Note: the PDK is modified. The flow below ran on ASAP7 with modified .lib files, in which the cells' delays, pin capacitances and power were randomly rescaled. The results are therefore not those of the original ASAP7. The other PDK files (.lef, .gds, wire RC) are unchanged.

`src/rtl/gray_pkg.sv`:
```
// Shared Gray-code helpers for the counter and its conversion channel.
// Functions work on a 32-bit container; callers zero-extend narrower words and
// truncate the result back to their own width.
package gray_pkg;

  localparam int unsigned MaxWidth = 32;

  typedef logic [MaxWidth-1:0] word_t;

  // Binary to Gray: each Gray bit marks a change between adjacent binary bits.
  function automatic word_t bin2gray(input word_t b);
    return b ^ (b >> 1);
  endfunction

  // Gray to binary: prefix XOR from the MSB down, limited to the low 'width' bits.
  function automatic word_t gray2bin(input word_t g, input int unsigned width);
    word_t mask;
    word_t gm;
    word_t b;
    if (width >= MaxWidth) begin
      mask = '1;
    end else begin
      mask = (word_t'(1) << width) - word_t'(1);
    end
    gm = g & mask;
    b = '0;
    b[MaxWidth-1] = gm[MaxWidth-1];
    for (int i = MaxWidth - 2; i >= 0; i--) begin
      b[i] = b[i+1] ^ gm[i];
    end
    return b;
  endfunction

endpackage

```
`src/rtl/gray_to_binary_reg.sv`:
```
// Registered Gray-to-binary converter: one word per cycle, one cycle of latency.
// The result register only updates on valid input so it holds the last answer.
module gray_to_binary_reg
  import gray_pkg::*;
#(
  parameter int unsigned WIDTH = 4
) (
  input  logic             clk,
  input  logic             rst_n,
  input  logic [WIDTH-1:0] gray_word,
  input  logic             gray_valid,
  output logic [WIDTH-1:0] bin_word,
  output logic             bin_valid
);

  logic [WIDTH-1:0] bin_next;

  assign bin_next = WIDTH'(gray2bin(word_t'(gray_word), WIDTH));

  // Capture the converted word on valid input and delay the valid flag by one cycle.
  always_ff @(posedge clk or negedge rst_n) begin
    if (!rst_n) begin
      bin_word  <= '0;
      bin_valid <= 1'b0;
    end else begin
      bin_valid <= gray_valid;
      if (gray_valid) begin
        bin_word <= bin_next;
      end
    end
  end

endmodule

```
`src/rtl/gray_code_counter.sv`:
```
// Up/down Gray-code counter with a binary shadow count, a registered wrap pulse
// and an independent registered Gray-to-binary conversion channel.
// The count lives in binary; gray_q is its own register loaded from the encoded
// next value, so the Gray output never glitches.
module gray_code_counter
  import gray_pkg::*;
#(
  parameter int unsigned     WIDTH     = 4,
  parameter logic [WIDTH-1:0] RESET_BIN = '0
) (
  input  logic             clk,
  input  logic             rst_n,
  input  logic             en,
  input  logic             up,
  input  logic             load,
  input  logic [WIDTH-1:0] load_bin,
  output logic [WIDTH-1:0] gray_q,
  output logic [WIDTH-1:0] bin_q,
  output logic             wrap,
  input  logic [WIDTH-1:0] conv_gray_in,
  input  logic             conv_valid_in,
  output logic [WIDTH-1:0] conv_bin_out,
  output logic             conv_valid_out
);

  localparam logic [WIDTH-1:0] ResetGray = WIDTH'(bin2gray(word_t'(RESET_BIN)));

  logic [WIDTH-1:0] bin_step;
  logic [WIDTH-1:0] next_bin;
  logic [WIDTH-1:0] next_gray;
  logic             step_wraps;

  // Modulo-2^WIDTH step; wraps exactly when stepping off either end of the range.
  assign bin_step   = up ? (bin_q + WIDTH'(1)) : (bin_q - WIDTH'(1));
  assign step_wraps = up ? (&bin_q) : ~(|bin_q);
  assign next_bin   = load ? load_bin : bin_step;
  assign next_gray  = WIDTH'(bin2gray(word_t'(next_bin)));

  // Count state: load beats enable; load and hold both clear the wrap pulse.
  always_ff @(posedge clk or negedge rst_n) begin
    if (!rst_n) begin
      bin_q  <= RESET_BIN;
      gray_q <= ResetGray;
      wrap   <= 1'b0;
    end else if (load) begin
      bin_q  <= next_bin;
      gray_q <= next_gray;
      wrap   <= 1'b0;
    end else if (en) begin
      bin_q  <= next_bin;
      gray_q <= next_gray;
      wrap   <= step_wraps;
    end else begin
      wrap   <= 1'b0;
    end
  end

  gray_to_binary_reg #(
    .WIDTH (WIDTH)
  ) u_conv (
    .clk        (clk),
    .rst_n      (rst_n),
    .gray_word  (conv_gray_in),
    .gray_valid (conv_valid_in),
    .bin_word   (conv_bin_out),
    .bin_valid  (conv_valid_out)
  );

endmodule
```
`config.mk`:
```
export PLATFORM = asap7
export DESIGN_NAME = gray_code_counter
export DESIGN_NICKNAME = d
export VERILOG_FILES = /design/src/rtl/gray_pkg.sv /design/src/rtl/gray_to_binary_reg.sv /design/src/rtl/gray_code_counter.sv
export SDC_FILE = /design/constraint.sdc
export NUM_CORES = 1
export LEC_CHECK = 0
export BUFFER_PORTS_ARGS = -buffer_cell BUFx2_ASAP7_75t_R
export CAP_MARGIN = 25
export CORE_ASPECT_RATIO = 0.75
export CORE_MARGIN = 1
export CORE_UTILIZATION = 51
export CORNER = WC
export DETAILED_ROUTE_END_ITERATION = 12
export PLACE_DENSITY_LB_ADDON = 0.25
export SLEW_MARGIN = 15
export SYNTH_ARGS = -nofsm -noshare
export SYNTH_HDL_FRONTEND = slang
export SYNTH_SLANG_ARGS = --single-unit
export WC_NLDM_LIB_FILES = /design/modified/asap7sc7p5t_AO_RVT_SS_nldm_211120.lib /design/modified/asap7sc7p5t_INVBUF_RVT_SS_nldm_220122.lib /design/modified/asap7sc7p5t_OA_RVT_SS_nldm_211120.lib /design/modified/asap7sc7p5t_SIMPLE_RVT_SS_nldm_211120.lib /design/modified/asap7sc7p5t_SEQ_RVT_SS_nldm_220123.lib
```
`constraint.sdc`:
```
# times in ps, capacitances in fF
create_clock -name clk -period 585 [get_ports clk]
set_input_delay 29.25 -clock clk [delete_from_list [all_inputs] [get_ports clk]]
set_output_delay 29.25 -clock clk [all_outputs]
set_load 2 [all_outputs]
```
`asap7_excerpts/config.mk`:
```
# From asap7/config.mk (excerpt)
# The design's config.mk overrides what is set with ?=.
export DONT_USE_CELLS          = *x1p*_ASAP7* *xp*_ASAP7*
export DONT_USE_CELLS          += SDF* ICG*
export MIN_ROUTING_LAYER       ?= M2
export MIN_CLK_ROUTING_LAYER   ?= M4
export MAX_ROUTING_LAYER       ?= M7
```
`asap7_excerpts/tech.lef`:
```
# From asap7/lef/asap7_tech_1x_201209.lef (excerpt)
LAYER M1
  TYPE ROUTING ;
  DIRECTION VERTICAL ;
  PITCH 0.036 ;
  WIDTH 0.018 ;
END M1
LAYER M2
  TYPE ROUTING ;
  DIRECTION HORIZONTAL ;
  WIDTH 0.018 ;
  PITCH 0.045 0.036 ;
END M2
LAYER M3
  TYPE ROUTING ;
  DIRECTION VERTICAL ;
  PITCH 0.036 ;
  WIDTH 0.018 ;
END M3
LAYER M4
  TYPE ROUTING ;
  DIRECTION HORIZONTAL ;
  PITCH 0.048 ;
  WIDTH 0.024 ;
END M4
LAYER M5
  TYPE ROUTING ;
  DIRECTION VERTICAL ;
  PITCH 0.048 ;
  WIDTH 0.024 ;
END M5
LAYER M6
  TYPE ROUTING ;
  DIRECTION HORIZONTAL ;
  PITCH 0.064 ;
  WIDTH 0.032 ;
END M6
LAYER M7
  TYPE ROUTING ;
  DIRECTION VERTICAL ;
  PITCH 0.064 ;
  WIDTH 0.032 ;
  TYPE ROUTING ;
  DIRECTION VERTICAL ;
END M7
# From asap7/lef/asap7sc7p5t_28_R_1x_220121a.lef (excerpt)
SITE asap7sc7p5t
  CLASS CORE ;
  SIZE 0.054 BY 0.270 ;
END asap7sc7p5t
```
`asap7_excerpts/setRC.tcl`:
```
# From asap7/setRC.tcl (excerpt)
# kohm/um and fF/um, for estimates until the routed wires are extracted.
set_layer_rc -layer M2 -resistance 4.62311E-02 -capacitance 1.84542E-01
set_layer_rc -layer M3 -resistance 3.63251E-02 -capacitance 1.53955E-01
set_layer_rc -layer M4 -resistance 2.03083E-02 -capacitance 1.89434E-01
set_layer_rc -layer M5 -resistance 1.93005E-02 -capacitance 1.71593E-01
set_layer_rc -layer M6 -resistance 1.18619E-02 -capacitance 1.76146E-01
set_layer_rc -layer M7 -resistance 1.25311E-02 -capacitance 1.47030E-01
set_wire_rc -signal -resistance 3.23151E-02 -capacitance 1.73323E-01
set_wire_rc -clock -resistance 5.13971E-02 -capacitance 1.44549E-01
```
`asap7_excerpts/modified/cells.lib`:
```
/* modified .lib (not the original values) */
/* An excerpt, not the whole library; the values are the modified ones that the flow read. It holds,
   for a selection of cell families, the type with the most total area after synthesis of the first
   run. It also covers part of the worst setup path after synthesis of the first run. Some of that
   path's arcs have their delay table, with only the index points near the path's slews and loads.
   Of an arc's conditions, only those that set its delay on the path are kept. The other tables are
   samples, cut to their first index points. All files have the units and conditions of the first.
   Everything else is left out. */
/* /design/modified/asap7sc7p5t_AO_RVT_SS_nldm_211120.lib (modified) */
library (asap7sc7p5t_AO_RVT_SS_nldm_211120) {
  delay_model : table_lookup;
  capacitive_load_unit (1,ff);
  leakage_power_unit : "1pW";
  time_unit : "1ps";
  voltage_unit : "1V";
  nom_voltage : 0.63;
  lu_table_template (delay_template_7x7_x1) {
    variable_1 : input_net_transition;
    variable_2 : total_output_net_capacitance;
  }
  cell (AO21x1_ASAP7_75t_R) {
    area : 0.08748;
    leakage_power () {
      value : 1834.91;
    }
    pin (Y) {
      direction : output;
      function : "(A1 * A2) + (B)";
    }
    pin (A1) {
      direction : input;
      capacitance : 0.483636;
    }
    pin (A2) {
      direction : input;
      capacitance : 0.496557;
    }
    pin (B) {
      direction : input;
      capacitance : 0.497393;
    }
  }
  cell (AO21x2_ASAP7_75t_R) {
    area : 0.10206;
    pin (Y) {
      direction : output;
      function : "(A1 * A2) + (B)";
      timing () {
        related_pin : "A2";
        timing_sense : positive_unate;
        timing_type : combinational;
        cell_rise (delay_template_7x7_x1) {
          index_1 ("20, 40");
          index_2 ("1.44, 2.88, 5.76");
          values ( \
            "32.0724, 37.4534, 46.9252", \
            "38.0059, 43.363, 52.8068" \
          );
        }
      }
    }
    pin (A1) {
      direction : input;
      capacitance : 0.484056;
    }
    pin (A2) {
      direction : input;
      capacitance : 0.497905;
    }
    pin (B) {
      direction : input;
      capacitance : 0.498471;
    }
  }
}
/* /design/modified/asap7sc7p5t_INVBUF_RVT_SS_nldm_220122.lib (modified) */
library (asap7sc7p5t_INVBUF_RVT_SS_nldm_211120) {
  lu_table_template (delay_template_7x7_x1) {
    variable_1 : input_net_transition;
    variable_2 : total_output_net_capacitance;
  }
  power_lut_template (power_template_7x7_x1) {
    variable_1 : input_transition_time;
    variable_2 : total_output_net_capacitance;
  }
  cell (BUFx2_ASAP7_75t_R) {
    area : 0.0729;
    leakage_power () {
      value : 1263.55;
    }
    pin (Y) {
      direction : output;
      function : "A";
      timing () {
        related_pin : "A";
        timing_sense : positive_unate;
        timing_type : combinational;
        cell_rise (delay_template_7x7_x1) {
          index_1 ("5, 10");
          index_2 ("1.44, 2.88");
          values ( \
            "25.1393, 30.5959", \
            "27.0933, 32.5744" \
          );
        }
      }
    }
    pin (A) {
      direction : input;
      capacitance : 0.5065;
    }
  }
  cell (INVx1_ASAP7_75t_R) {
    area : 0.04374;
    leakage_power () {
      value : 629.371;
    }
    pin (Y) {
      direction : output;
      function : "!A";
      internal_power () {
        related_pin : "A";
        rise_power (power_template_7x7_x1) {
          index_1 ("5, 10, 20");
          index_2 ("0.72, 1.44, 2.88");
          values ( \
            "0.153405, 0.155774, 0.157457", \
            "0.14902, 0.152396, 0.15438", \
            "0.143995, 0.146329, 0.148816" \
          );
        }
      }
    }
    pin (A) {
      direction : input;
      capacitance : 0.520889;
    }
  }
  cell (INVx3_ASAP7_75t_R) {
    area : 0.0729;
    pin (Y) {
      direction : output;
      function : "!A";
      timing () {
        related_pin : "A";
        timing_sense : negative_unate;
        timing_type : combinational;
        cell_fall (delay_template_7x7_x1) {
          index_1 ("40, 80, 160");
          index_2 ("1.44, 2.88, 5.76, 11.52");
          values ( \
            "15.2609, 19.9078, 26.7497, 37.0676", \
            "20.3922, 26.817, 36.734, 50.9307", \
            "27.3854, 36.3432, 50.2335, 70.338" \
          );
        }
      }
    }
    pin (A) {
      direction : input;
      capacitance : 1.47795;
    }
  }
}
/* /design/modified/asap7sc7p5t_OA_RVT_SS_nldm_211120.lib (modified) */
library (asap7sc7p5t_OA_RVT_SS_nldm_211120) {
  lu_table_template (delay_template_7x7_x1) {
    variable_1 : input_net_transition;
    variable_2 : total_output_net_capacitance;
  }
  cell (OA21x2_ASAP7_75t_R) {
    area : 0.10206;
    leakage_power () {
      value : 1921.67;
    }
    pin (Y) {
      direction : output;
      function : "(A1 * B) + (A2 * B)";
      timing () {
        related_pin : "B";
        timing_sense : positive_unate;
        timing_type : combinational;
        when : "(A1 * !A2)";
        cell_rise (delay_template_7x7_x1) {
          index_1 ("10, 20, 40");
          index_2 ("1.44, 2.88, 5.76, 11.52");
          values ( \
            "32.408, 38.1329, 48.1624, 66.9444", \
            "34.8856, 40.6215, 50.6539, 69.4325", \
            "39.7856, 45.5181, 55.5489, 74.3119" \
          );
        }
      }
    }
    pin (A1) {
      direction : input;
      capacitance : 0.589956;
    }
    pin (A2) {
      direction : input;
      capacitance : 0.624363;
    }
    pin (B) {
      direction : input;
      capacitance : 0.611349;
    }
  }
}
/* /design/modified/asap7sc7p5t_SIMPLE_RVT_SS_nldm_211120.lib (modified) */
library (asap7sc7p5t_SIMPLE_RVT_SS_nldm_211120) {
  lu_table_template (delay_template_7x7_x1) {
    variable_1 : input_net_transition;
    variable_2 : total_output_net_capacitance;
  }
  power_lut_template (power_template_7x7_x1) {
    variable_1 : input_transition_time;
    variable_2 : total_output_net_capacitance;
  }
  cell (AND2x2_ASAP7_75t_R) {
    area : 0.08748;
    leakage_power () {
      value : 1942.28;
    }
    pin (Y) {
      direction : output;
      function : "(A * B)";
      timing () {
        related_pin : "A";
        timing_sense : positive_unate;
        timing_type : combinational;
        cell_rise (delay_template_7x7_x1) {
          index_1 ("5, 10");
          index_2 ("1.44, 2.88, 5.76");
          values ( \
            "39.9476, 47.9575, 62.0654", \
            "41.9606, 49.9666, 64.0844" \
          );
        }
      }
    }
    pin (A) {
      direction : input;
      capacitance : 0.438546;
    }
    pin (B) {
      direction : input;
      capacitance : 0.48058;
    }
  }
  cell (FAx1_ASAP7_75t_R) {
    area : 0.20412;
    leakage_power () {
      value : 1552;
    }
    pin (CON) {
      direction : output;
      function : "(!A * !B) + (!A * !CI) + (!B * !CI)";
      timing () {
        related_pin : "B";
        timing_sense : negative_unate;
        timing_type : combinational;
        when : "(!A * CI)";
        cell_rise (delay_template_7x7_x1) {
          index_1 ("10, 20, 40, 80");
          index_2 ("1.44, 2.88");
          values ( \
            "40.4244, 58.2638", \
            "43.0488, 61.2312", \
            "48.8012, 66.7293", \
            "60.8897, 78.7778" \
          );
        }
      }
    }
    pin (SN) {
      direction : output;
      function : "(A * B * !CI) + (A * !B * CI) + (!A * B * CI) + (!A * !B * !CI)";
    }
    pin (A) {
      direction : input;
      capacitance : 1.41239;
    }
    pin (B) {
      direction : input;
      capacitance : 1.54541;
    }
    pin (CI) {
      direction : input;
      capacitance : 1.17272;
    }
  }
  cell (NAND2x1_ASAP7_75t_R) {
    area : 0.08748;
    leakage_power () {
      value : 856.716;
    }
    pin (Y) {
      direction : output;
      function : "(!A) + (!B)";
      timing () {
        related_pin : "A";
        timing_sense : negative_unate;
        timing_type : combinational;
        cell_rise (delay_template_7x7_x1) {
          index_1 ("5, 10, 20");
          index_2 ("0.72, 1.44");
          values ( \
            "13.2847, 17.497", \
            "14.7439, 18.9924", \
            "17.8835, 22.1063" \
          );
        }
      }
    }
    pin (A) {
      direction : input;
      capacitance : 0.952646;
    }
    pin (B) {
      direction : input;
      capacitance : 0.952177;
    }
  }
  cell (NOR2x1_ASAP7_75t_R) {
    area : 0.08748;
    leakage_power () {
      value : 1271.38;
    }
    pin (Y) {
      direction : output;
      function : "(!A * !B)";
      timing () {
        related_pin : "A";
        timing_sense : negative_unate;
        timing_type : combinational;
        cell_rise (delay_template_7x7_x1) {
          index_1 ("5, 10");
          index_2 ("0.72, 1.44, 2.88");
          values ( \
            "12.4108, 16.5494, 24.7362", \
            "13.8634, 18.0326, 26.2531" \
          );
        }
      }
    }
    pin (A) {
      direction : input;
      capacitance : 0.799174;
    }
    pin (B) {
      direction : input;
      capacitance : 0.812306;
    }
  }
  cell (OR2x2_ASAP7_75t_R) {
    area : 0.08748;
    pin (Y) {
      direction : output;
      function : "(A) + (B)";
      timing () {
        related_pin : "B";
        timing_sense : positive_unate;
        timing_type : combinational;
        cell_rise (delay_template_7x7_x1) {
          index_1 ("20, 40, 80");
          index_2 ("1.44, 2.88");
          values ( \
            "32.439, 38.0445", \
            "39.7315, 45.3163", \
            "50.788, 56.6113" \
          );
        }
      }
    }
    pin (A) {
      direction : input;
      capacitance : 0.525068;
    }
    pin (B) {
      direction : input;
      capacitance : 0.540371;
    }
  }
  cell (OR4x1_ASAP7_75t_R) {
    area : 0.10206;
    leakage_power () {
      value : 1105.26;
    }
    pin (Y) {
      direction : output;
      function : "(A) + (B) + (C) + (D)";
    }
    pin (A) {
      direction : input;
      capacitance : 0.614927;
    }
    pin (B) {
      direction : input;
      capacitance : 0.565967;
    }
    pin (C) {
      direction : input;
      capacitance : 0.561497;
    }
    pin (D) {
      direction : input;
      capacitance : 0.58269;
    }
  }
  cell (TIEHIx1_ASAP7_75t_R) {
    area : 0.04374;
    leakage_power () {
      value : 0.733538;
    }
    pin (H) {
      direction : output;
      function : "1";
    }
  }
  cell (XNOR2x1_ASAP7_75t_R) {
    area : 0.17496;
    leakage_power () {
      value : 2426.25;
    }
    pin (Y) {
      direction : output;
      function : "(A * B) + (!A * !B)";
      timing () {
        related_pin : "B";
        timing_sense : positive_unate;
        timing_type : combinational;
        when : "A";
        cell_rise (delay_template_7x7_x1) {
          index_1 ("40, 80");
          index_2 ("1.44, 2.88");
          values ( \
            "48.0673, 54.8635", \
            "57.5647, 64.5645" \
          );
        }
      }
      internal_power () {
        related_pin : "B";
        when : "!A";
        rise_power (power_template_7x7_x1) {
          index_1 ("5, 10");
          index_2 ("0.72, 1.44, 2.88");
          values ( \
            "0.25978, 0.260712, 0.261476", \
            "0.256869, 0.257765, 0.259465" \
          );
        }
      }
    }
    pin (A) {
      direction : input;
      capacitance : 1.53241;
    }
    pin (B) {
      direction : input;
      capacitance : 1.54211;
    }
  }
}
/* /design/modified/asap7sc7p5t_SEQ_RVT_SS_nldm_220123.lib (modified) */
library (asap7sc7p5t_SEQ_RVT_SS_nldm_220123) {
  lu_table_template (delay_template_7x7) {
    variable_1 : input_net_transition;
    variable_2 : total_output_net_capacitance;
  }
  power_lut_template (passive_power_template_7x1) {
    variable_1 : input_transition_time;
  }
  cell (DFFASRHQNx1_ASAP7_75t_R) {
    area : 0.37908;
    leakage_power () {
      value : 4645.09;
    }
    pin (QN) {
      direction : output;
      function : "IQN";
      timing () {
        related_pin : "CLK";
        timing_sense : non_unate;
        timing_type : rising_edge;
        cell_rise (delay_template_7x7) {
          index_1 ("5, 10");
          index_2 ("1.44, 2.88, 5.76");
          values ( \
            "82.7065, 96.0542, 118.146", \
            "84.5446, 97.8884, 119.979" \
          );
        }
      }
    }
    pin (CLK) {
      direction : input;
      capacitance : 0.355865;
      internal_power () {
        when : "(!D * !RESETN * !SETN * !QN)";
        rise_power (passive_power_template_7x1) {
          index_1 ("5, 10, 20");
          values ( \
            "0.23774, 0.23598, 0.233191" \
          );
        }
      }
    }
    pin (D) {
      direction : input;
      capacitance : 0.432805;
    }
    pin (RESETN) {
      direction : input;
      capacitance : 0.5773;
    }
    pin (SETN) {
      direction : input;
      capacitance : 0.841656;
    }
    ff (IQN,IQNN) {
      clear : "!SETN";
      clocked_on : "CLK";
      next_state : "!D";
      preset : "!RESETN";
    }
  }
}
```
Results with the modified .lib:
; Word-level counts from Yosys, hierarchy flattened
; Index checks and enable logic that the tools add are counted.
[totals]
ff_bits = 14
input_bits = 14
output_inout_bits = 14
[classes]
addsub = 2
mux = 9
n_bitwise = 5
n_reduce_logical = 3
[op_table]
columns = cell, count
row1 = $mux W4, 6
row2 = $add A4 B1 Y4 const B, 1
row3 = $reduce_and A4 Y1, 1
row4 = $reduce_or A4 Y1, 1
row5 = $sub A4 B1 Y4 const B, 1
row6 = $xor A4 B3 Y4, 1
row7 = $mux W1, 3
row8 = $xor A1 B1 Y1, 3
row9 = $reduce_bool A2 Y1, 1
row10 = $not A1 Y1, 1

; Longest topological paths before layout
; Gate-level depths: netlist of the first run.
[depth]
depth_word = 6
ltp_mapped = 8
depth_no_buf = 8

; By module
; A second synthesis of the first run with hierarchy kept.
[unflattened]
hier_cells = 87
area_unflattened_um2 = 11.926
[modules_own_cells]
columns = mod, instances, cells_each, area_each_um2, seq_area_each_um2
row1 = gray_code_counter, 1, 63, 8.311, 3.033
row2 = gray_to_binary_reg, 1, 24, 3.616, 1.895

; Worst setup path after synthesis of the first run
; No wires, ideal clock.
[synth_timing]
kind = reg2reg
from = register bin_q[0]
to = register gray_q[1]
setup_time_ps = 33.2
t_arrival_ps = 447.4
required_time_ps = 551.8
path_slack_ps = 104.5
path_stages_with_launch = 9
path_buffers = 0
synth_period_minus_slack_ps = 480.5
path_cell_list = DFFASRHQNx1 -> INVx3 -> FAx1 -> XNOR2x1 -> XNOR2x1 -> OR2x2 -> OA21x2 -> XNOR2x1 -> AO21x2
[synth_via]
elab_chain_cells = 6
elab_cells_between_ends = 7
[synth_lines]
columns = element, line
row1 = start: declaration, gray_code_counter.sv:18  ; output logic [WIDTH-1:0] bin_q,
row2 = start signal: assignment, gray_code_counter.sv:46  ; bin_q <= next_bin;
row3 = start signal: assignment, gray_code_counter.sv:50  ; bin_q <= next_bin;
row4 = $sub A4 B1 Y4 or $add A4 B1 Y4 (tied branches), gray_code_counter.sv:34  ; assign bin_step = up ? (bin_q + WIDTH'(1)) : (bin_q - WIDTH'(1));
row5 = $mux W4 (*), gray_code_counter.sv:34
row6 = $mux W4 (*), gray_code_counter.sv:36  ; assign next_bin = load ? load_bin : bin_step;
row7 = $xor A4 B3 Y4 (*), gray_pkg.sv:12  ; return b ^ (b >> 1);
row8 = $mux W4, gray_code_counter.sv:49  ; end else if (en) begin
row9 = $mux W4 (*), gray_code_counter.sv:45  ; end else if (load) begin
row10 = end signal: assignment, gray_code_counter.sv:43  ; gray_q <= ResetGray;
row11 = end signal: assignment, gray_code_counter.sv:47  ; gray_q <= next_gray;
row12 = end signal: assignment, gray_code_counter.sv:51  ; gray_q <= next_gray;
row13 = end: declaration, gray_code_counter.sv:17  ; output logic [WIDTH-1:0] gray_q,
; Mark *: on every way between the ends. The rest lies on a longest branch, timed or not. The select of a mux whose other input is x is not followed.
; A chain may end at the register's enable or synchronous reset.

; Final worst setup path of the first run
; Same ends and word-level chain as after synthesis.

; Use of the excerpt's cells after synthesis of the first run
[synth_cell_usage]
columns = cell_type, count, total_area_um2
row1 = DFFASRHQNx1, 13, 4.928
row2 = XNOR2x1, 5, 0.875
row3 = INVx1, 13, 0.569
row4 = AO21x1, 6, 0.525
row5 = NOR2x1, 6, 0.525
row6 = OA21x2, 5, 0.510
row7 = AND2x2, 4, 0.350
row8 = NAND2x1, 4, 0.350
row9 = FAx1, 1, 0.204
row10 = OR4x1, 2, 0.204
row11 = BUFx2, 2, 0.146
row12 = AO21x2, 1, 0.102
row13 = OR2x2, 1, 0.087
row14 = INVx3, 1, 0.073
row15 = TIEHIx1, 1, 0.044
row16 = types not in the excerpt (10), 19, 2.260
row17 = all cells, 84, 11.751

; Worst setup path after synthesis of the first run, arc by arc
; No wires, ideal clock.
[synth_launch]
kind = reg2reg
launch_clk_at_ps = 0.0
[synth_arcs]
columns = cell_type, arc, edges, input_slew_ps, fanout, output_load_fF, arc_delay_ps, out_arrival_ps
row1 = DFFASRHQNx1, CLK->QN, rise->rise, 0.0, 4, 4.60, 107.4, 107.4
row2 = INVx3, A->Y, rise->fall, 84.5, 3, 4.16, 31.8, 139.3
row3 = FAx1, B->CON, fall->rise, 34.2, 1, 1.54, 48.3, 187.6
row4 = XNOR2x1, B->Y, rise->rise, 73.6, 1, 1.54, 56.5, 244.1
row5 = XNOR2x1, B->Y, rise->rise, 47.8, 2, 1.69, 51.1, 295.2
row6 = OR2x2, B->Y, rise->rise, 47.9, 1, 0.61, 38.7, 333.9
row7 = OA21x2, B->Y, rise->rise, 13.3, 3, 3.20, 40.1, 374.0
row8 = XNOR2x1, A->Y, rise->rise, 30.8, 1, 0.50, 41.7, 415.7
row9 = AO21x2, A2->Y, rise->rise, 31.4, 1, 0.43, 31.7, 447.4
[synth_capture]
t_arrival_ps = 447.4
required_time_ps = 551.8
path_slack_ps = 104.5

Results with the modified .lib:
==> qor.txt, run 1 <==
status - finished, final reports clean
first-pass GRT wire length - 365 um
max incr delay on CP - 122 ps
share of cells above drive strength 1 - 46.1%
commonest non-fill, non-tap cell in the layout - BUFx2
Yosys cell types - 25
Slew Limit Headroom - 71.0%
wl on M2 - 76 um
Core Util, Final - 69.3%
Setup crit end kind - flop
clock buffer depth - 2
Mapped Cells - 84
gr busiest metal - M2
M2 Track Usage GR - 13.2%
gpl congestion - 0.478
Final Cell Area - 15.5 sq um
leakage power - 121 nW
max-slew violation count - 0
WS Path Type - reg2reg
die area - 46.4 sq um
Setup WS pre-CTS - 97.3 ps
routed length on M4 - 24 um
post-DP HPWL - 175 um
number of port buffers - 27
Clk Latency, worst-skew pair - 61 ps
drt pass-1 iters - 2
post-CTS setup buffers - 0
CP max stage cell - DFFASRHQNx1
Final ANT Viol Nets - 0
post-synthesis sequential element count - 13
Mapped Area - 11.8 sq um
WL M3 - 98 um
gr ovfl total - 0
Slew @ Worst Pin - 92.7 ps
Die Span Y - 6.16 um
H-tree depth - 1
max_cap viols - 0
sequential cell area fraction in the yosys report - 41.9%
# placed instances - 150
final worst slack - 89.0 ps
Hold Violations, Final - 0
peak supply drop - 0.00230 V
Area after DPL - 14.9 sq um
drt drc - 0
Final Critical Period - 496 ps
CORE AREA - 22.3 sq um
setup TNS - 0 ps
Final setup viols - 0
crit-path cells - INVx3 -> FAx1 -> XNOR2x1 -> XNOR2x1 -> OR2x2 -> OA21x2 -> XNOR2x1 -> AO21x2
number of global-route vias before repair - 867
# IOs - 28
synthesized area per cell - 0.140 sq um
clk slew on worst S/H paths - 32 ps
CTS tree - done
Final Power - 69.8 uW
TritonCTS buffer count - 3
row count - 15
worst hold slack - 10.5 ps
hold buffers post-CTS - 4
Arrival @ worst endpoint - 529 ps
initial drt markers - 24
most frequent cells in the layout - 35 x BUFx2, 13 x INVx1, 13 x DFFASRHQNx1, 13 x TIEHIx1
CP most frequent cell - XNOR2x1
Required @ worst endpoint - 618 ps
synth warn - 1
synth-to-layout area growth - 31.6%
Resized Gates After CTS - 0
Post-Route WL - 217 um
die span in x - 7.54 um
DR WL/cell - 1.37 um
total number of vias - 831
largest net degree at the start of global routing - 14
antenna cells - 0
total track usage - 6.39%
Max Clock Skew - 3.73 ps
CTS Root Cell - BUFx2
Worst setup SP type - flop
GRT M3 Usage - 11.9%
Hold Crit Class - in2reg
r2r setup slk - 89 ps
RSZ-0062 raised after global routing - no
Non-Filler Instances - 158
M4 usage - 3.45%
Vias per Instance - 5.26
clk sinks - 13
Initial Util - 52.7%
Pwr Density - 4520 mW/mm^2
Fmax - 2020 MHz
crit-path max FO - 4
Nets - 144
Final period util - 84.8%
## cell type report
type                    count  area (sq um)
fillers                   109          6.84
multi-input cells          49          5.63
flip-flops and latches     13          4.93
repair buffers             31          2.26
inverters                  18         0.919
well taps                  30         0.875
tie cells                  13         0.569
clock buffers               4         0.292
## state kept, by name, summed over array words and instances (netlist names)
register,count
wrap,1
gray_q,4
u_conv.bin_valid,1
bin_q,3
u_conv.bin_word,4
## where the power goes
group          total [mW]  internal [mW]  switching, mW
sequential         0.0267         0.0244        0.00221
clock              0.0112        0.00554        0.00566
combinational      0.0320         0.0167         0.0152
## critical path: cells and delay by family (launching register included)
family | cells | cell delay (ps)
compound gates | 2 | 75
fa+ha+maj | 1 | 48
flops | 1 | 122
simple gates | 1 | 40
buf+inv | 1 | 30
xor+xnor | 3 | 152
## layer usage
layer | vias up | share of wire, %
M7 | - | 0
M2 | 425 | 35
M6 | 0 | 0
M4 | 22 | 11
M5 | 0 | 7.8
M3 | 61 | 45
M1 | 323 | -
## kinds of logic (layout without fill, tap and decap cells)
family | count (synthesis) | in the layout | share of synthesized area [%]
other cells | 1 | 13 | 0.372
compound gates | 19 | 19 | 16.6
simple gates | 19 | 19 | 15.3
fa+ha+maj | 1 | 1 | 1.74
buf+inv | 21 | 53 | 9.80
xor+xnor | 10 | 10 | 14.3
flops | 13 | 13 | 41.9
## cell usage after synthesis (all sizes together)
cell type  number  area share [%]
OR4             2             1.7
AND2            4             3.0
XNOR2           9              13
OAI21           4             4.0
NAND2           4             3.0
AO32            1            0.99
INV            18             7.8
OR2             2             1.7
AO21            7             5.3
BUF             3             2.0
FA              1             1.7
OA21            5             4.3
TIEHI           1            0.37
NOR2            6             4.5
DFFASRHQN      13              42
NAND3           1             1.4
OA211           2             2.0
XOR2            1             1.4
## final timing paths
check	startpoint	to	cells after the start
setup reg to reg	bin_q[0]$_DFFE_PN0P_	gray_q[1]$_DFFE_PN0P_	8
max in group asynchronous	rst_n	gray_q[0]$_DFFE_PN0P_	3
hold / removal	conv_valid_in	u_conv.bin_valid$_DFF_PN0_	2
min in group asynchronous	rst_n	u_conv.bin_word[1]$_DFFE_PN0P_	3
hold reg to reg	gray_q[3]$_DFFE_PN0P_	gray_q[3]$_DFFE_PN0P_	1
setup / recovery	bin_q[0]$_DFFE_PN0P_	gray_q[1]$_DFFE_PN0P_	8
Power figures use the tool's default switching activity.
==> run 2, diff against run 1 <==
CORE_UTILIZATION = 46   (was 51)
clock period = 410 ps   (was 585 ps; I/O delays follow)
Results with the modified .lib:
==> qor.txt, run 2 (same netlist as run 1, synthesis figures left out) <==
Resized Gates After CTS - 0 (unchanged)
Final setup viols - 3 (+3)
gr ovfl total - 0 (unchanged)
# placed instances - 158 (+5.3%)
Largest regs - gray_q (4), u_conv.bin_word (4), bin_q (3)
DR WL/cell - 1.41 um (+2.7%)
wl on M2 - 79 um (+3.9%)
leakage power - 127 nW (+5.5%)
WL M3 - 109 um (+11%)
Hold Crit Class - in2async
Final Critical Period - 437 ps (-59.0 ps)
Pwr Density - 6430 mW/mm^2 (+42%)
drt drc - 0 (unchanged)
peak supply drop - 0.00293 V (+27%)
Non-Filler Instances - 168 (+6.3%)
crit-path max FO - 2 (-2)
commonest non-fill, non-tap cell in the layout - BUFx2
Initial Util - 50.2% (-2.5 points)
Final ANT Viol Nets - 0 (unchanged)
antenna cells - 0 (unchanged)
Required @ worst endpoint - 444 ps (-174 ps)
Max Clock Skew - 4.03 ps (+0.292 ps)
Fmax - 2290 MHz (+14%)
WS Path Type - reg2reg
Slew Limit Headroom - 75.4% (+4.3 points)
Clk Latency, worst-skew pair - 62 ps (about the same)
Arrival @ worst endpoint - 471 ps (-58 ps)
setup TNS - -49.1 ps (-49.1 ps)
total track usage - 6.47% (+0.086 points)
Nets - 154 (+6.9%)
total number of vias - 885 (+6.5%)
share of cells above drive strength 1 - 50.0% (+3.9 points)
Worst setup SP type - flop
die span in x - 7.84 um (+3.9%)
routed length on M4 - 29 um (+21%)
number of global-route vias before repair - 876 (+1.0%)
number of port buffers - 27 (unchanged)
Final period util - 107% (+22 points)
CORE AREA - 23.4 sq um (+4.9%)
Core Util, Final - 69.2% (-0.13 points)
CTS Root Cell - BUFx2
CP most frequent cell - XNOR2x1
max-slew violation count - 0 (unchanged)
crit-path cells - INVx3 -> FAx1 -> XNOR2x1 -> XNOR2x1 -> OR2x2 -> OA21x2 -> XNOR2x1 -> AO21x2
die area - 50.0 sq um (+7.6%)
Final Cell Area - 16.2 sq um (+4.7%)
TritonCTS buffer count - 3 (unchanged)
final worst slack - -27.0 ps (-116 ps)
synth-to-layout area growth - 37.8%
Vias per Instance - 5.27 (+0.16%)
CP bufs+invs - 1 (unchanged)
Die Span Y - 6.38 um (+3.6%)
most frequent cells in the layout - 45 x BUFx2, 13 x INVx1, 13 x DFFASRHQNx1, 13 x TIEHIx1
largest net degree at the start of global routing - 14 (unchanged)
Top Family by Delay on Critical Path - XOR/XNOR gates
Slew @ Worst Pin - 78.8 ps (-13.9 ps)
violated checks - negative setup slack
Area after DPL - 15.5 sq um (+3.9%)
CTS tree - done
CP max stage cell - DFFASRHQNx1
clk slew on worst S/H paths - 34 ps (+2 ps)
row count - 15 (unchanged)
drt pass-1 iters - 2 (unchanged)
status - finished, violations left
H-tree depth - 1 (unchanged)
RSZ-0062 raised after global routing - yes
Setup WS pre-CTS - -36.6 ps (-134 ps)
max_cap viols - 0 (unchanged)
clk sinks - 13 (unchanged)
post-DP HPWL - 196 um (+12%)
gpl congestion - 0.468 (-2.0%)
# IOs - 28 (unchanged)
Post-Route WL - 237 um (+9.2%)
Hold Violations, Final - 0 (unchanged)
max incr delay on CP - 98 ps (-23 ps)
first-pass GRT wire length - 401 um (+9.9%)
initial drt markers - 11 (-54%)
clock buffer depth - 2 (unchanged)
Setup crit end kind - flop
[run 2: cell count changes in the layout (fill, tap and decap cells not counted)]
cell,before,now
BUFx2,35,45
[run 2: layout make-up]
| class | instances | area, sq um |
|---|---|---|
| inverter | 18 | 0.919 |
| multi-input combinational | 49 | 5.63 |
| timing repair buffer | 41 | 2.99 |
| fill | 137 | 7.20 |
| sequential | 13 | 4.93 |
| clock buffer | 4 | 0.292 |
| tie | 13 | 0.569 |
| tap | 30 | 0.875 |
[run 2: report_power, final]
group	switching, mW	total [mW]	internal, mW
Combinational	0.0232	0.0503	0.0270
Sequential	0.00273	0.0376	0.0348
Clock	0.00836	0.0163	0.00790
Total	0.0343	0.104	0.0698
[run 2: metal layers]
metal	track usage, %	vias up	part of all wire [%]
M1	-	342	-
M2	14.4	464	33
M3	11.7	60	46
M4	3.42	19	12
M5	2.58	0	7.2
M6	0	0	0
M7	0	-	0
[run 2: repair_timing]
| action | 4_1_cts | 5_1_grt |
|---|---|---|
| endpoints found under the setup margin | 3 | 3 |
| pin swaps | 5 | 3 |
| endpoints found under the hold margin | 15 | 1 |
| gates cloned | 0 | 0 |
| hold buffers | 4 | 1 |
| setup buffers | 1 | 0 |
[run 2: worst register-to-register path: stages, from the launching register on]
cell         delay [ps]
DFFASRHQNx1          98
INVx3                19
FAx1                 43
XNOR2x1              57
XNOR2x1              49
OR2x2                37
OA21x2               37
XNOR2x1              40
AO21x2               30
[run 2: worst paths after layout]
| kind | start | endpoint | slack (ps) | depth (start not counted) |
|---|---|---|---|---|
| max | bin_q[0]$_DFFE_PN0P_ | gray_q[1]$_DFFE_PN0P_ | -27 | 8 |
| min | rst_n | gray_q[0]$_DFFE_PN0P_ | 4 | 3 |
| min in group clk | load | gray_q[0]$_DFFE_PN0P_ | 9 | 2 |
| min reg2reg | gray_q[3]$_DFFE_PN0P_ | gray_q[3]$_DFFE_PN0P_ | 95 | 1 |
| max reg2reg | bin_q[0]$_DFFE_PN0P_ | gray_q[1]$_DFFE_PN0P_ | -27 | 8 |
| max in group asynchronous | rst_n | u_conv.bin_word[0]$_DFFE_PN0P_ | 379 | 3 |
[run 2: metrics by stage]
step / power [mW] / hold slack, ps
after CTS: 0.105 / 0.615
final: 0.104 / 3.99
after detailed placement: 0.0869 / 33.5
after global routing: 0.108 / 0.343
after global placement: 0.0860 / 32.5
after floorplan: 0.0728 / -7.47
==> run 3, diff against run 2 <==
HOLD_SLACK_MARGIN = 12.0   (was unset)
SETUP_SLACK_MARGIN = 40.0   (was unset)
SYNTH_HIERARCHICAL = 1   (was unset)
SYNTH_MINIMUM_KEEP_SIZE = 0   (was unset)
Results with the modified .lib:
==> qor.txt, run 3 <==
die span in x - 7.88 um (+0.55%)
Hold Crit Class - in2reg
Pwr Density - 6090 mW/mm^2 (-5.2%)
crit-path max FO - 3 (+1)
Setup crit end kind - flop
gr ovfl total - 0 (unchanged)
max_cap viols - 0 (unchanged)
clk sinks - 13 (unchanged)
Required @ worst endpoint - 442 ps (-2 ps)
antenna cells - 0 (unchanged)
gpl congestion - 0.468 (about the same)
Mapped Area - 11.9 sq um (+1.5%)
WL M3 - 107 um (-1.8%)
largest area contributor in the netlist - DFFASRHQNx1
Final period util - 108% (+1.4 points)
leakage power - 131 nW (+3.0%)
Mapped Cells - 87 (+3.6%)
Core Util, Final - 67.3% (-1.9 points)
part of the power in registers - 36.2% (about the same)
die area - 50.5 sq um (+1.1%)
status - finished, violations left
Switching Fraction - 30.6% (-2.3 points)
# IOs - 28 (unchanged)
WS Path Type - reg2reg
DR WL/cell - 1.24 um (-12%)
commonest cells in the netlist - 13 x DFFASRHQNx1, 13 x INVx1, 7 x AO21x1
Internal Power - 71.6 uW (+2.6%)
Max Clock Skew - 4.57 ps (+0.546 ps)
top sig layer - M5
first-pass GRT wire length - 384 um (-4.2%)
clk slew on worst S/H paths - 33 ps (about the same)
clock power share - 15.4% (-0.2 points)
part of the power in combinational logic - 48.3% (about the same)
Final setup viols - 5 (+2)
async set or reset register ratio after synthesis - 100% (unchanged)
sequential cell area fraction in the yosys report - 41.3% (-0.62 points)
Nets - 163 (+5.8%)
row count - 16 (+1)
Slew @ Worst Pin - 89.3 ps (+10.5 ps)
RSZ-0062 raised after global routing - yes
most frequent cells in the layout - 49 x BUFx2, 13 x INVx1, 13 x DFFASRHQNx1, 13 x TIEHIx1, 7 x AO21x1
Die Span Y - 6.41 um (+0.50%)
Worst setup SP type - flop
synthesized area per cell - 0.137 sq um (-2.0%)
Post-Route WL - 222 um (-6.3%)
Final ANT Viol Nets - 0 (unchanged)
number of global-route vias before repair - 934 (+6.6%)
Final Critical Period - 443 ps (+5.91 ps)
initial drt markers - 28 (+17)
TritonCTS buffer count - 3 (unchanged)
Yosys cell types - 21 (-16%)
largest net degree at the start of global routing - 14 (unchanged)
share of cells above drive strength 1 - 52.4% (+2.4 points)
top_reg_cell synth - DFFASRHQNx1
commonest non-fill, non-tap cell in the layout - BUFx2
total track usage - 6.09% (-0.38 points)
share of the synthesized area in the top cell type - 41.3% (-0.62 points)
# placed instances - 161 (+1.9%)
Arrival @ worst endpoint - 475 ps (+4 ps)
violated checks - negative setup slack
synth-to-layout area growth - 42.2%
Fmax - 2260 MHz (-1.3%)
Vias per Instance - 4.98 (-5.4%)
Clk Latency, worst-skew pair - 61 ps (about the same)
Hold Violations, Final - 0 (unchanged)
CTS Root Cell - BUFx2
max-slew violation count - 0 (unchanged)
total number of vias - 892 (+0.79%)
Sw Pwr - 31.6 uW (-7.8%)
CORE AREA - 25.2 sq um (+7.7%)
wl on M2 - 77 um (-2.5%)
post-synthesis sequential element count - 13 (unchanged)
post-DP HPWL - 173 um (-12%)
Largest regs - bin_q (4), u_conv/bin_word (4), gray_q (3)
drt pass-1 iters - 2 (unchanged)
clock buffer depth - 2 (unchanged)
Non-Filler Instances - 179 (+6.5%)
top post-synthesis cells by area - DFFASRHQNx1 41%, XNOR2x1 5.9%, XNOR2x2 5.4%, XOR2x2 5.4%, AO21x1 5.1%
final worst slack - -32.9 ps (-5.91 ps)
CTS tree - done
Initial Util - 47.3% (-2.9 points)
drt drc - 0 (unchanged)
number of port buffers - 27 (unchanged)
r2r setup slk - -33 ps (-6 ps)
Final Power - 103 uW (-0.80%)
setup TNS - -75.1 ps (-26.0 ps)
Slew Limit Headroom - 72.1% (-3.3 points)
routed length on M4 - 20 um (-31%)
synth warn - 33 (+32)
fillers - 150 (+9.5%)
peak supply drop - 0.00302 V (+3.2%)
H-tree depth - 1 (unchanged)
==> run 3: final timing paths <==
path                                           startpoint                        endpoint  cells past startpoint
hold reg to reg            u_conv/bin_word[3]$_DFFE_PN0P_  u_conv/bin_word[3]$_DFFE_PN0P_                      2
hold / removal                                       load            bin_q[3]$_DFFE_PN0P_                      3
setup / recovery                     bin_q[0]$_DFFE_PN0P_           gray_q[2]$_DFFE_PN0P_                      7
max in group asynchronous                           rst_n  u_conv/bin_word[0]$_DFFE_PN0P_                      4
min in group asynchronous                           rst_n      u_conv/bin_valid$_DFF_PN0_                      4
setup reg to reg                     bin_q[0]$_DFFE_PN0P_           gray_q[2]$_DFFE_PN0P_                      7
==> run 3: worst max-delay path: stages, from the launching register on <==
cell         delay [ps]
DFFASRHQNx1          96
INVx2                25
FAx1                 38
XNOR2x2              77
XNOR2x2              55
OAI21x1              25
XOR2x2               67
OA21x2               30
==> run 3: power groups by stage <==
stage          registers [mW]  logic [mW]  clock network (mW)
2_1_floorplan          0.0379      0.0335                   0
3_3_place_gp           0.0381      0.0457                   0
3_5_place_dp           0.0381      0.0460                   0
4_1_cts                0.0375      0.0495              0.0163
5_1_grt                0.0378      0.0523              0.0171
6_report               0.0374      0.0499              0.0159
==> run 3: area by class of cell <==
cell class / instances / area [sq um] / share of cell area [%]
clock buffers: 4 / 0.292 / 1.72
flip-flops and latches: 13 / 4.93 / 29.1
repair buffers: 48 / 3.54 / 20.9
well taps: 32 / 0.933 / 5.50
inverters: 18 / 0.860 / 5.07
tie cells: 13 / 0.569 / 3.35
multi-input cells: 51 / 5.83 / 34.4
==> run 3: cell families (layout without fill, tap and decap cells) <==
| logic type | Yosys count | in the layout | share of synthesized area (%) |
|---|---|---|---|
| AOI/OAI and AO/OA | 17 | 17 | 14.9 |
| xor gates and xnor gates | 12 | 12 | 16.6 |
| adders and majority gates | 1 | 1 | 1.71 |
| buffers and inverters | 21 | 70 | 9.05 |
| DFF | 13 | 13 | 41.3 |
| other | 2 | 13 | 0.733 |
| and+or+nand+nor | 21 | 21 | 15.6 |
==> run 3: per-stage QoR <==
step | worst slack [ps] | hold slack, ps | area, sq um
global placement | -25.9 | 33.9 | 15.6
detailed placement | -29.1 | 33.7 | 15.6
finish | -32.9 | 15.9 | 17.0
global route | -41.8 | 13.1 | 17.0
CTS | -29.8 | 13.9 | 16.9
floorplan | -47.5 | -7.47 | 12.4
==> run 3: what timing repair did <==
action | in CTS | in global routing
setup buffers | 5 | 1
hold buffers | 8 | 0
setup endpoints to repair | 5 | 6
resized for setup | 1 | 1
pin swaps | 2 | 0
cloned | 0 | 0
endpoints found under the hold margin | 18 | 0
==> run 3: metal layers <==
metal  vias to the layer above  global-route usage [%]
M7                           -                       0
M6                           0                       0
M2                         467                    12.0
M5                           0                    2.76
M4                          19                    3.64
M3                          43                    11.8
M1                         363                       -
